$ cat config.mk
export PLATFORM = asap7
export DESIGN_NAME = elastic_pipe_chain
export DESIGN_NICKNAME = d
export VERILOG_FILES = /design/src/rtl/elastic_pipe_chain.sv
export SDC_FILE = /design/constraint.sdc
export NUM_CORES = 1
export LEC_CHECK = 0
export ABC_AREA = 0
export BUFFER_PORTS_ARGS = -buffer_cell BUFx4_ASAP7_75t_R
export CAP_MARGIN = 20
export CORE_MARGIN = 1
export CORE_UTILIZATION = 60
export CORNER = WC
export CTS_CLUSTER_DIAMETER = 50
export DETAILED_ROUTE_END_ITERATION = 10
export PLACE_DENSITY_LB_ADDON = 0.12
export SKIP_CTS_REPAIR_TIMING = 1
export SYNTH_ARGS = -nofsm -noshare
export SYNTH_HDL_FRONTEND = slang
export SYNTH_SLANG_ARGS = --single-unit
$ cat constraint.sdc
# times in ps, capacitances in fF
create_clock -name clk -period 630 [get_ports clk]
set_input_delay 63 -clock clk [delete_from_list [all_inputs] [get_ports clk]]
set_output_delay 63 -clock clk [all_outputs]
set_load 0.5 [all_outputs]
$ cat src/rtl/elastic_pipe_chain.sv
// Elastic valid/ready register chain replacing fixed pipeline stage registers.
// Adds per-stage kill, global flush, bubble collapsing and an optional input skid slot.
module elastic_pipe_chain #(
    parameter int WIDTH = 32,
    parameter int DEPTH = 4,
    parameter int SKID  = 1,
    localparam int CW   = $clog2(DEPTH + SKID + 1)
) (
    input  logic             clk,
    input  logic             reset,
    input  logic             in_valid,
    output logic             in_ready,
    input  logic [WIDTH-1:0] in_data,
    output logic             out_valid,
    input  logic             out_ready,
    output logic [WIDTH-1:0] out_data,
    input  logic [DEPTH-1:0] flush,
    input  logic             flush_all,
    output logic [DEPTH-1:0] stage_valid,
    output logic [CW-1:0]    occupancy
);

    // Handshake: a beat transfers on an edge where valid and ready are both high;
    // valid never depends on ready, and a held beat stays put until it transfers.

    logic [DEPTH-1:0] v_q, v_d;
    logic [WIDTH-1:0] d_q [DEPTH];
    logic [WIDTH-1:0] d_d [DEPTH];
    logic             sv_q, sv_d;
    logic [WIDTH-1:0] sd_q, sd_d;
    logic [CW-1:0]    occ_q, occ_d;
    logic [DEPTH-1:0] r;
    logic             src_v;
    logic [WIDTH-1:0] src_d;

    // A stage can load whenever it is empty or everything above it can move.
    always_comb begin
        r = '0;
        r[DEPTH-1] = out_ready | ~v_q[DEPTH-1];
        for (int i = DEPTH - 2; i >= 0; i--) begin
            r[i] = r[i+1] | ~v_q[i];
        end
    end

    always_comb begin
        sv_d = sv_q;
        sd_d = sd_q;
        in_ready = r[0];
        src_v = in_valid;
        src_d = in_data;
        if (SKID != 0) begin
            // The skid beat is always older than in_data, so it feeds stage 0 first.
            in_ready = ~sv_q;
            src_v = sv_q | in_valid;
            src_d = sv_q ? sd_q : in_data;
            if (sv_q) begin
                if (r[0]) begin
                    sv_d = 1'b0;
                end
            end else if (in_valid && !r[0]) begin
                sv_d = 1'b1;
                sd_d = in_data;
            end
        end else begin
            sv_d = 1'b0;
        end

        v_d = v_q;
        d_d = d_q;
        if (r[0]) begin
            v_d[0] = src_v;
            d_d[0] = src_d;
        end else begin
            v_d[0] = v_q[0] & ~flush[0];
        end
        // A killed beat that moves up arrives as a bubble.
        for (int i = 1; i < DEPTH; i++) begin
            if (r[i]) begin
                v_d[i] = v_q[i-1] & ~flush[i-1];
                d_d[i] = d_q[i-1];
            end else begin
                v_d[i] = v_q[i] & ~flush[i];
            end
        end

        if (flush_all) begin
            v_d = '0;
            sv_d = 1'b0;
        end

        occ_d = CW'(sv_d);
        for (int i = 0; i < DEPTH; i++) begin
            occ_d = occ_d + CW'(v_d[i]);
        end
    end

    always_ff @(posedge clk) begin
        if (reset) begin
            v_q   <= '0;
            sv_q  <= 1'b0;
            sd_q  <= '0;
            occ_q <= '0;
            for (int i = 0; i < DEPTH; i++) begin
                d_q[i] <= '0;
            end
        end else begin
            v_q   <= v_d;
            sv_q  <= sv_d;
            sd_q  <= sd_d;
            occ_q <= occ_d;
            for (int i = 0; i < DEPTH; i++) begin
                d_q[i] <= d_d[i];
            end
        end
    end

    assign stage_valid = v_q;
    assign out_valid   = v_q[DEPTH-1];
    assign out_data    = d_q[DEPTH-1];
    assign occupancy   = occ_q;

endmodule

* Word-level counts from Yosys, hierarchy flattened *
Index checks and enable logic that the tools add are counted.
W data, S select, Z words.

operators by class
  $add $sub $neg = 4
  multiply operators = 0
  div/mod/pow operators = 0
  magnitude comparators = 0
  equal/unequal tests = 0
  shift operators = 0
  multiplexer cells = 10
  bitwise gates (word level) = 18
  reductions and logical operators = 3

operators by type and width
  kind                 count
  $mux W32             1
  $not A1 Y1           9
  $mux W1              8
  $add A3 B1 Y3        2
  $or A1 B1 Y1         5
  $and A1 B1 Y1        4
  $mux W4              1
  $add A2 B1 Y3        1
  $add A1 B1 Y2        1
  $reduce_and A2 Y1    1
  $logic_and A1 B1 Y1  1
  $logic_not A1 Y1     1

storage, ports and cells
  register bits after elaboration = 168
  bits in latches = 0
  bits in writable memories = 0
  ROM bits = 0
  bits of input ports = 41
  output and inout bits = 41
  word-level logic and storage cells = 43
  memories = 0

* Depth between registers and ports, before layout *
Gate-level depths: netlist of run 1.

  depth after elaboration = 14
  depth in mapped cells = 11

* Worst setup path before layout of run 1 *
Ideal clock, no wire load.

  path kind = reg-to-reg
  start point = reg v_q[2] (netlist: stage_valid[2])
  end point = reg occ_q[1] (netlist: occupancy[1])
  library setup time = 28.1 ps
  data arrival time = 562.2 ps
  required time = 601.9 ps
  setup slack = 39.7 ps
  cell stages (with the launch flop) = 11
  cell sequence = DFFHQNx1 OR4x1 BUFx3 BUFx3 NOR2x1 AOI211x1 FAx1 INVx1 FAx1 XOR2x2 AND2x2

on the way
  elaborated cells between the ends (all ways) = 20
  those cells by class = add/sub: 4; mux: 9; bitwise: 5; reduce/logical: 2

RTL lines
  item                        line  source
  start, declared             26    logic [DEPTH-1:0] v_q, v_d;
  start signal, assigned      107   v_q <= v_d;
  $not A1 Y1                  41    r[i] = r[i+1] | ~v_q[i];
  $or A1 B1 Y1 (3 in a row)   41
  $mux W1                     70    if (r[0]) begin
  $mux W4                     86    if (flush_all) begin
  via v_d[0]                  26
  $add A1 B1 Y2               93    occ_d = occ_d + CW'(v_d[i]);
  $add A2 B1 Y3               93
  $add A3 B1 Y3 (2 in a row)  93
  end signal, assigned        102   occ_q <= '0;
  end signal, assigned        110   occ_q <= occ_d;
  end, declared               31    logic [CW-1:0] occ_q, occ_d;

The timed path passes the listed nets, and every way through them passes these cells.
A chain may end at the register's enable or synchronous reset.

* Final worst setup path of run 1 *
  start point = reg v_q[3] (netlist: stage_valid[3])
  end point = reg occ_q[1] (netlist: occupancy[1])

on the way
  elaborated cells between the ends (all ways) = 21
  those cells by class = add/sub: 4; mux: 9; bitwise: 6; reduce/logical: 2

RTL lines
  item                        line  source
  $not A1 Y1                  39    r[DEPTH-1] = out_ready | ~v_q[DEPTH-1];
  $or A1 B1 Y1                39
  $or A1 B1 Y1 (3 in a row)   41
  $mux W1                     70
  $mux W4                     86
  via v_d[0]                  26
  $add A1 B1 Y2               93
  $add A2 B1 Y3               93
  $add A3 B1 Y3 (2 in a row)  93

The timed path passes the listed nets, and every way through them passes these cells.

==> results.yml, run 1 <==
sta:
  final-setup-viol-count: 0
  drv_slew: 60
  worstMarginPinSlew_ps: 380
  fin_skew_ps: 8.70
  period_share: 0.864
  post-route-min-period_ps: 544
  finalHoldViolCount: 0
  setup_tns_ps: 0
  relSlewSlack: -0.188
  timing.final.ws_setup_ps: 85.9
  timing.fmax_ghz: 1.84
  rsz0062_at_grt: "no"
floorplanning:
  dieArea_um2: 252
  num_rows: 51
  dieHeight_um: 15.9
  die_w_um: 15.9
  design.portCount: 82
  initial_utilization: 0.607
  core_area_um2: 190
detailed_routing:
  totalWireLength_um: 1530
  via_per_inst: 6.55
  drc_errors: 0
  dr.pass1.iters: 4
  wl_per_cell_um: 1.60
  drt-initial-drc-count: 185
  via_count: 6282
  postRouteAntennaNets: 0
setup_path:
  r2r_start: "stage_valid[3]"
  setup.worst_path.class: "reg -> reg"
  crit_path_start: "stage_valid[3]"
  path_max_fanout: 7
  crit_arrival_ps: 644
  crit_path_start_kind: "flip-flop"
  critPathCaptureType: "flip-flop"
  rr_endpoint: "occupancy[1]"
  cp-endpoint: "occupancy[1]"
  r2r_cells: 8
  worst_ep_required_time_ps: 730
  r2r_slack_ps: 86
logic_synthesis:
  synth_top_area_frac: 0.424
  syn_area_um2: 116
  synthCells: 919
  synthDistinctLibCells: 23
  yosys.area_share.simple: 0.164
  yosysSeqAreaShare: 0.424
  yosys.area_share.adder: 0.00353
  synthTopCellsByArea: "DFFHQNx1, OA211x2, BUFx2"
  synth_warnings: 1
  synth-xor-area-share: 0.00139
  syn_area_per_cell_um2: 0.126
  synth-seq-cells: 168
  synth_comb_area_leader: "compound AO/OA/AOI/OAI gates"
  synth_top_area_cell: "DFFHQNx1"
  synth_compound_area_frac: 0.228
  syn_nets: 962
final_layout:
  drive_above_1_share: 0.464
  fillers: 943
  multiInputGateArea_um2: 45.9
  seqCellArea_um2: 49.0
  antenna_cells: 0
  syn2layout_area_growth_pct: 3.96
  post-route-util: 0.631
  nets: 887
global_routing:
  grt_max_degree: 97
  grt_pass1_vias: 5546
  track_usage: 0.0769
  grt_pass1_wl_um: 2560
  grt_overflow: 0
clock_tree:
  clk_pin_slew_ps: 24
  cts_buffers: 17
  clkSinkCount: 168
  clockRootBuffer: "BUFx4"
  h-tree-depth: 4
  clk_path_buf_depth: 2
  cts_tree: "built"
  clk_latency_ps: 124
pwr:
  power.internal_uw: 431
  leakagePower_uw: 1.65
  pwr-share-seq: 0.476
  pwr-share-clk: 0.459
  cellPowerDensity_nw_per_um2: 4530
  finalPower_uw: 544
  power_switching_uw: 112
  switching_share: 0.206
  irDropWorstVdd_uv: 1960
  power_frac_comb: 0.065
placement:
  io_buffers: 81
  dp_slack_ps: 89.2
  gp_congestion: 0.521
  dp.final_hpwl_um: 1020
flow_run:
  drv_cap: 0
run_status:
  status: "finished with violations"
  failed_checks: "slew limit"
worst_hold_path:
  hold_path.class: "in -> reg"
  whs_path_depth: 4
==> per-layer routing <==
layer  GRT usage  up-vias  wire length, um  share of wire
M3         0.126      230              649           0.42
M1             -     2690                -              -
M4        0.0282       54              107          0.070
M2         0.202     3308              727           0.47
M6             0        0                0              0
M7             0        -                0              0
M5        0.0260        0               50          0.033
==> state kept, by name, summed over array words and instances (netlist names) <==
signal,flops
d_q,96
occupancy,3
out_data,32
sd_q,32
stage_valid,4
sv_q,1
==> worst min-delay path by stage <==
stage	startpoint	to
after floorplan	reset	occupancy[0]
after global placement	reset	occupancy[0]
after detailed placement	reset	occupancy[0]
after CTS	reset	occupancy[0]
after global routing	reset	occupancy[2]
final	reset	occupancy[2]
==> area by class of cell <==
type,count,share of cell area
sequential,168,0.408
clock inverter,7,0.00765
tap,102,0.0248
timing repair buffer,131,0.102
multi-input combinational,449,0.382
clock buffer,25,0.0472
inverter,77,0.0284
==> power by group through the flow <==
stage                     Sequential, uW  Combinational [uW]  Clock, uW
final                                259                35.2        250
after global placement               267                31.8          0
after CTS                            259                32.1        253
after detailed placement             267                32.1          0
after floorplan                      267                27.9          0
after global routing                 259                37.0        261
==> cells in the mapped netlist, drive strengths merged <==
library cell and number:
OA211 128, AND3 2, OR4 2, OR2 4
AND4 1, AND2 34, NAND2 98, OA21 66
OR3 1, NOR2 70, OR5 1, DFFHQN 168
INV 77, FA 2, OAI21 33, NOR3 1
XOR2 1, OAI22 1, AOI211 4, BUF 225
==> through the flow <==
stage / area, um2 / hold WS, ps / instances
floorplan: 116 / 55.8 / 919
CTS: 117 / -38.0 / 917
finish: 120 / 8.91 / 959
global placement: 110 / 95.8 / 885
detailed placement: 110 / 96.8 / 885
global route: 120 / 3.20 / 959
==> kinds of logic after synthesis <==
logic type               after synthesis
buffers and inverters                302
AO/OA/AOI/OAI                        232
AND/OR/NAND/NOR                      214
flip-flops                           168
adder cells (fa/ha/maj)                2
XOR/XNOR                               1
==> critical path: stages (launching register included) <==
cell	delay [ps]
DFFHQNx1	114
OR4x1	80
NOR2x1	40
AOI211x1	48
FAx1	85
INVx1	28
FAx1	38
XOR2x2	58
AND2x2	28
==> layout by cell type, fill, tap and decap left out, drive strengths merged, types with 2 or more instances in the layout <==
cell type | Yosys | final
AOI211 | 4 | 4
OAI21 | 33 | 33
AND3 | 2 | 2
OA211 | 128 | 128
OA21 | 66 | 66
BUF | 225 | 156
OR4 | 2 | 2
FA | 2 | 2
INV | 77 | 83
NOR2 | 70 | 70
NAND2 | 98 | 98
OR2 | 4 | 4
AND2 | 34 | 34
DFFHQN | 168 | 168
Note: power is estimated with default switching activity, not from simulation.
==> run 2, diff against run 1 <==
--- a/config.mk
+++ b/config.mk
@@ -9,7 +9,7 @@
 export BUFFER_PORTS_ARGS = -buffer_cell BUFx4_ASAP7_75t_R
 export CAP_MARGIN = 20
 export CORE_MARGIN = 1
-export CORE_UTILIZATION = 60
+export CORE_UTILIZATION = 54
 export CORNER = WC
 export CTS_CLUSTER_DIAMETER = 50
 export DETAILED_ROUTE_END_ITERATION = 10
@@ -18,3 +18,4 @@
 export SYNTH_ARGS = -nofsm -noshare
 export SYNTH_HDL_FRONTEND = slang
 export SYNTH_SLANG_ARGS = --single-unit
+export TNS_END_PERCENT = 10
==> constraint.sdc (replaced) <==
# times in ps, capacitances in fF
create_clock -name clk -period 490 [get_ports clk]
set_input_delay 49 -clock clk [delete_from_list [all_inputs] [get_ports clk]]
set_output_delay 49 -clock clk [all_outputs]
set_load 0.5 [all_outputs]
==> results.yml, run 2 (synthesized netlist as in run 1, its figures left out) <==
run_status:
  status: "finished with violations"
  failed_checks: "setup timing"
pwr:
  cellPowerDensity_nw_per_um2: 5350
  finalPower_uw: 645
  leakagePower_uw: 1.65
  irDropWorstVdd_uv: 2260
floorplanning:
  num_rows: 53
  dieHeight_um: 16.6
  dieArea_um2: 276
  initial_utilization: 0.554
  design.portCount: 82
  core_area_um2: 209
  die_w_um: 16.6
final_layout:
  final_common_cell: "DFFHQNx1"
  largest_register_ffs: 96
  antenna_cells: 0
  drive_above_1_share: 0.476
  layout_common_cells: "DFFHQNx1, OA211x2, NAND2x1, BUFx4, INVx1"
  syn2layout_area_growth_pct: 4.43
  nets: 904
  top_register: "d_q"
  post-route-util: 0.578
sta:
  fin_skew_ps: 8.86
  relSlewSlack: 0.363
  timing.final.ws_setup_ps: -14.2
  whs_ps: 11.5
  post-route-min-period_ps: 504
  worstMarginPinSlew_ps: 204
  final-setup-viol-count: 2
  finalHoldViolCount: 0
  timing.fmax_ghz: 1.98
  setup_tns_ps: -14.4
  drv_slew: 0
  period_share: 1.03
  rsz0062_at_grt: "yes"
flow_run:
  drv_cap: 0
detailed_routing:
  dr_wl_m4_um: 85
  via_count: 6342
  drc_errors: 0
  via_per_inst: 6.47
  totalWireLength_um: 1590
  drt-initial-drc-count: 157
  dr_wl_m3_um: 681
  wl_per_cell_um: 1.63
  postRouteAntennaNets: 0
  dr.pass1.iters: 4
  wl_m2_um: 778
clock_tree:
  cts_buffers: 17
  clkSinkCount: 168
  cts_tree: "built"
  clk_path_buf_depth: 2
  h-tree-depth: 4
  clk_pin_slew_ps: 26
  clk_latency_ps: 124
  clockRootBuffer: "BUFx4"
global_routing:
  grt_overflow: 0
  grt_max_degree: 79
  grt_pass1_vias: 5618
  grt_pass1_wl_um: 2620
  track_usage: 0.0705
setup_path:
  rr_endpoint: "occupancy[1]"
  r2r_cells: 9
  r2r_slack_ps: -14
  setup.worst_path.class: "reg -> reg"
  crit_arrival_ps: 604
  cp-endpoint: "occupancy[1]"
  path_max_fanout: 3
  crit_path_start_kind: "flip-flop"
  crit_path_start: "stage_valid[3]"
  r2r_start: "stage_valid[3]"
  critPathCaptureType: "flip-flop"
  worst_ep_required_time_ps: 590
placement:
  gp_congestion: 0.518
  io_buffers: 81
  dp.final_hpwl_um: 1070
worst_hold_path:
  hold_path.class: "in -> reg"
==> run 2: area by class of cell <==
type	count	area [um2]
repair buffers	148	13.7
well taps	106	3.09
inverters	77	3.41
clock inverters	10	1.41
multi-input cells	449	45.9
clock buffers	22	4.08
flip-flops and latches	168	49.0
fillers	1047	88.0
==> run 2: where the power goes <==
group | internal (uW) | leakage, uW | switching (uW) | total, uW
Clock | 143 | 0.0996 | 123 | 266
Sequential | 327 | 0.445 | 5.17 | 333
Combinational | 28.1 | 1.11 | 16.8 | 46.0
Total | 499 | 1.65 | 145 | 645
==> run 2: per-stage QoR <==
| stage | instances | area (um2) | setup WS (ps) |
|---|---|---|---|
| detailed placement | 897 | 111 | -17.2 |
| finish | 980 | 121 | -14.2 |
| floorplan | 919 | 116 | -67.7 |
| global route | 980 | 121 | -31.7 |
| global placement | 897 | 111 | -5.54 |
| CTS | 929 | 117 | -22.4 |
==> run 2: how the worst min path moves through the flow <==
stage                startpoint           end  slack (ps)  cells after the start
floorplan                 reset  occupancy[0]          42                      1
global placement          reset  occupancy[0]          82                      2
detailed placement        reset  occupancy[0]          83                      2
CTS                       reset  occupancy[0]         -51                      2
global route        in_data[30]      sd_q[30]           3                      3
finish              in_data[25]      sd_q[25]          12                      3
==> run 2: layer usage <==
| metal | up-vias | GRT usage | part of all wire |
|---|---|---|---|
| M1 | 2724 | - | - |
| M2 | 3338 | 0.185 | 0.49 |
| M3 | 229 | 0.116 | 0.43 |
| M4 | 51 | 0.0234 | 0.053 |
| M5 | 0 | 0.0253 | 0.030 |
| M6 | 0 | 0 | 0 |
| M7 | - | 0 | 0 |
==> run 2: critical path, cell delays in order, from the launching register on <==
cell	delay, ps
DFFHQNx1	90
BUFx3	38
OR5x1	68
AND3x1	38
AOI211x1	30
FAx1	71
INVx1	28
FAx1	44
XOR2x2	44
AND2x2	30
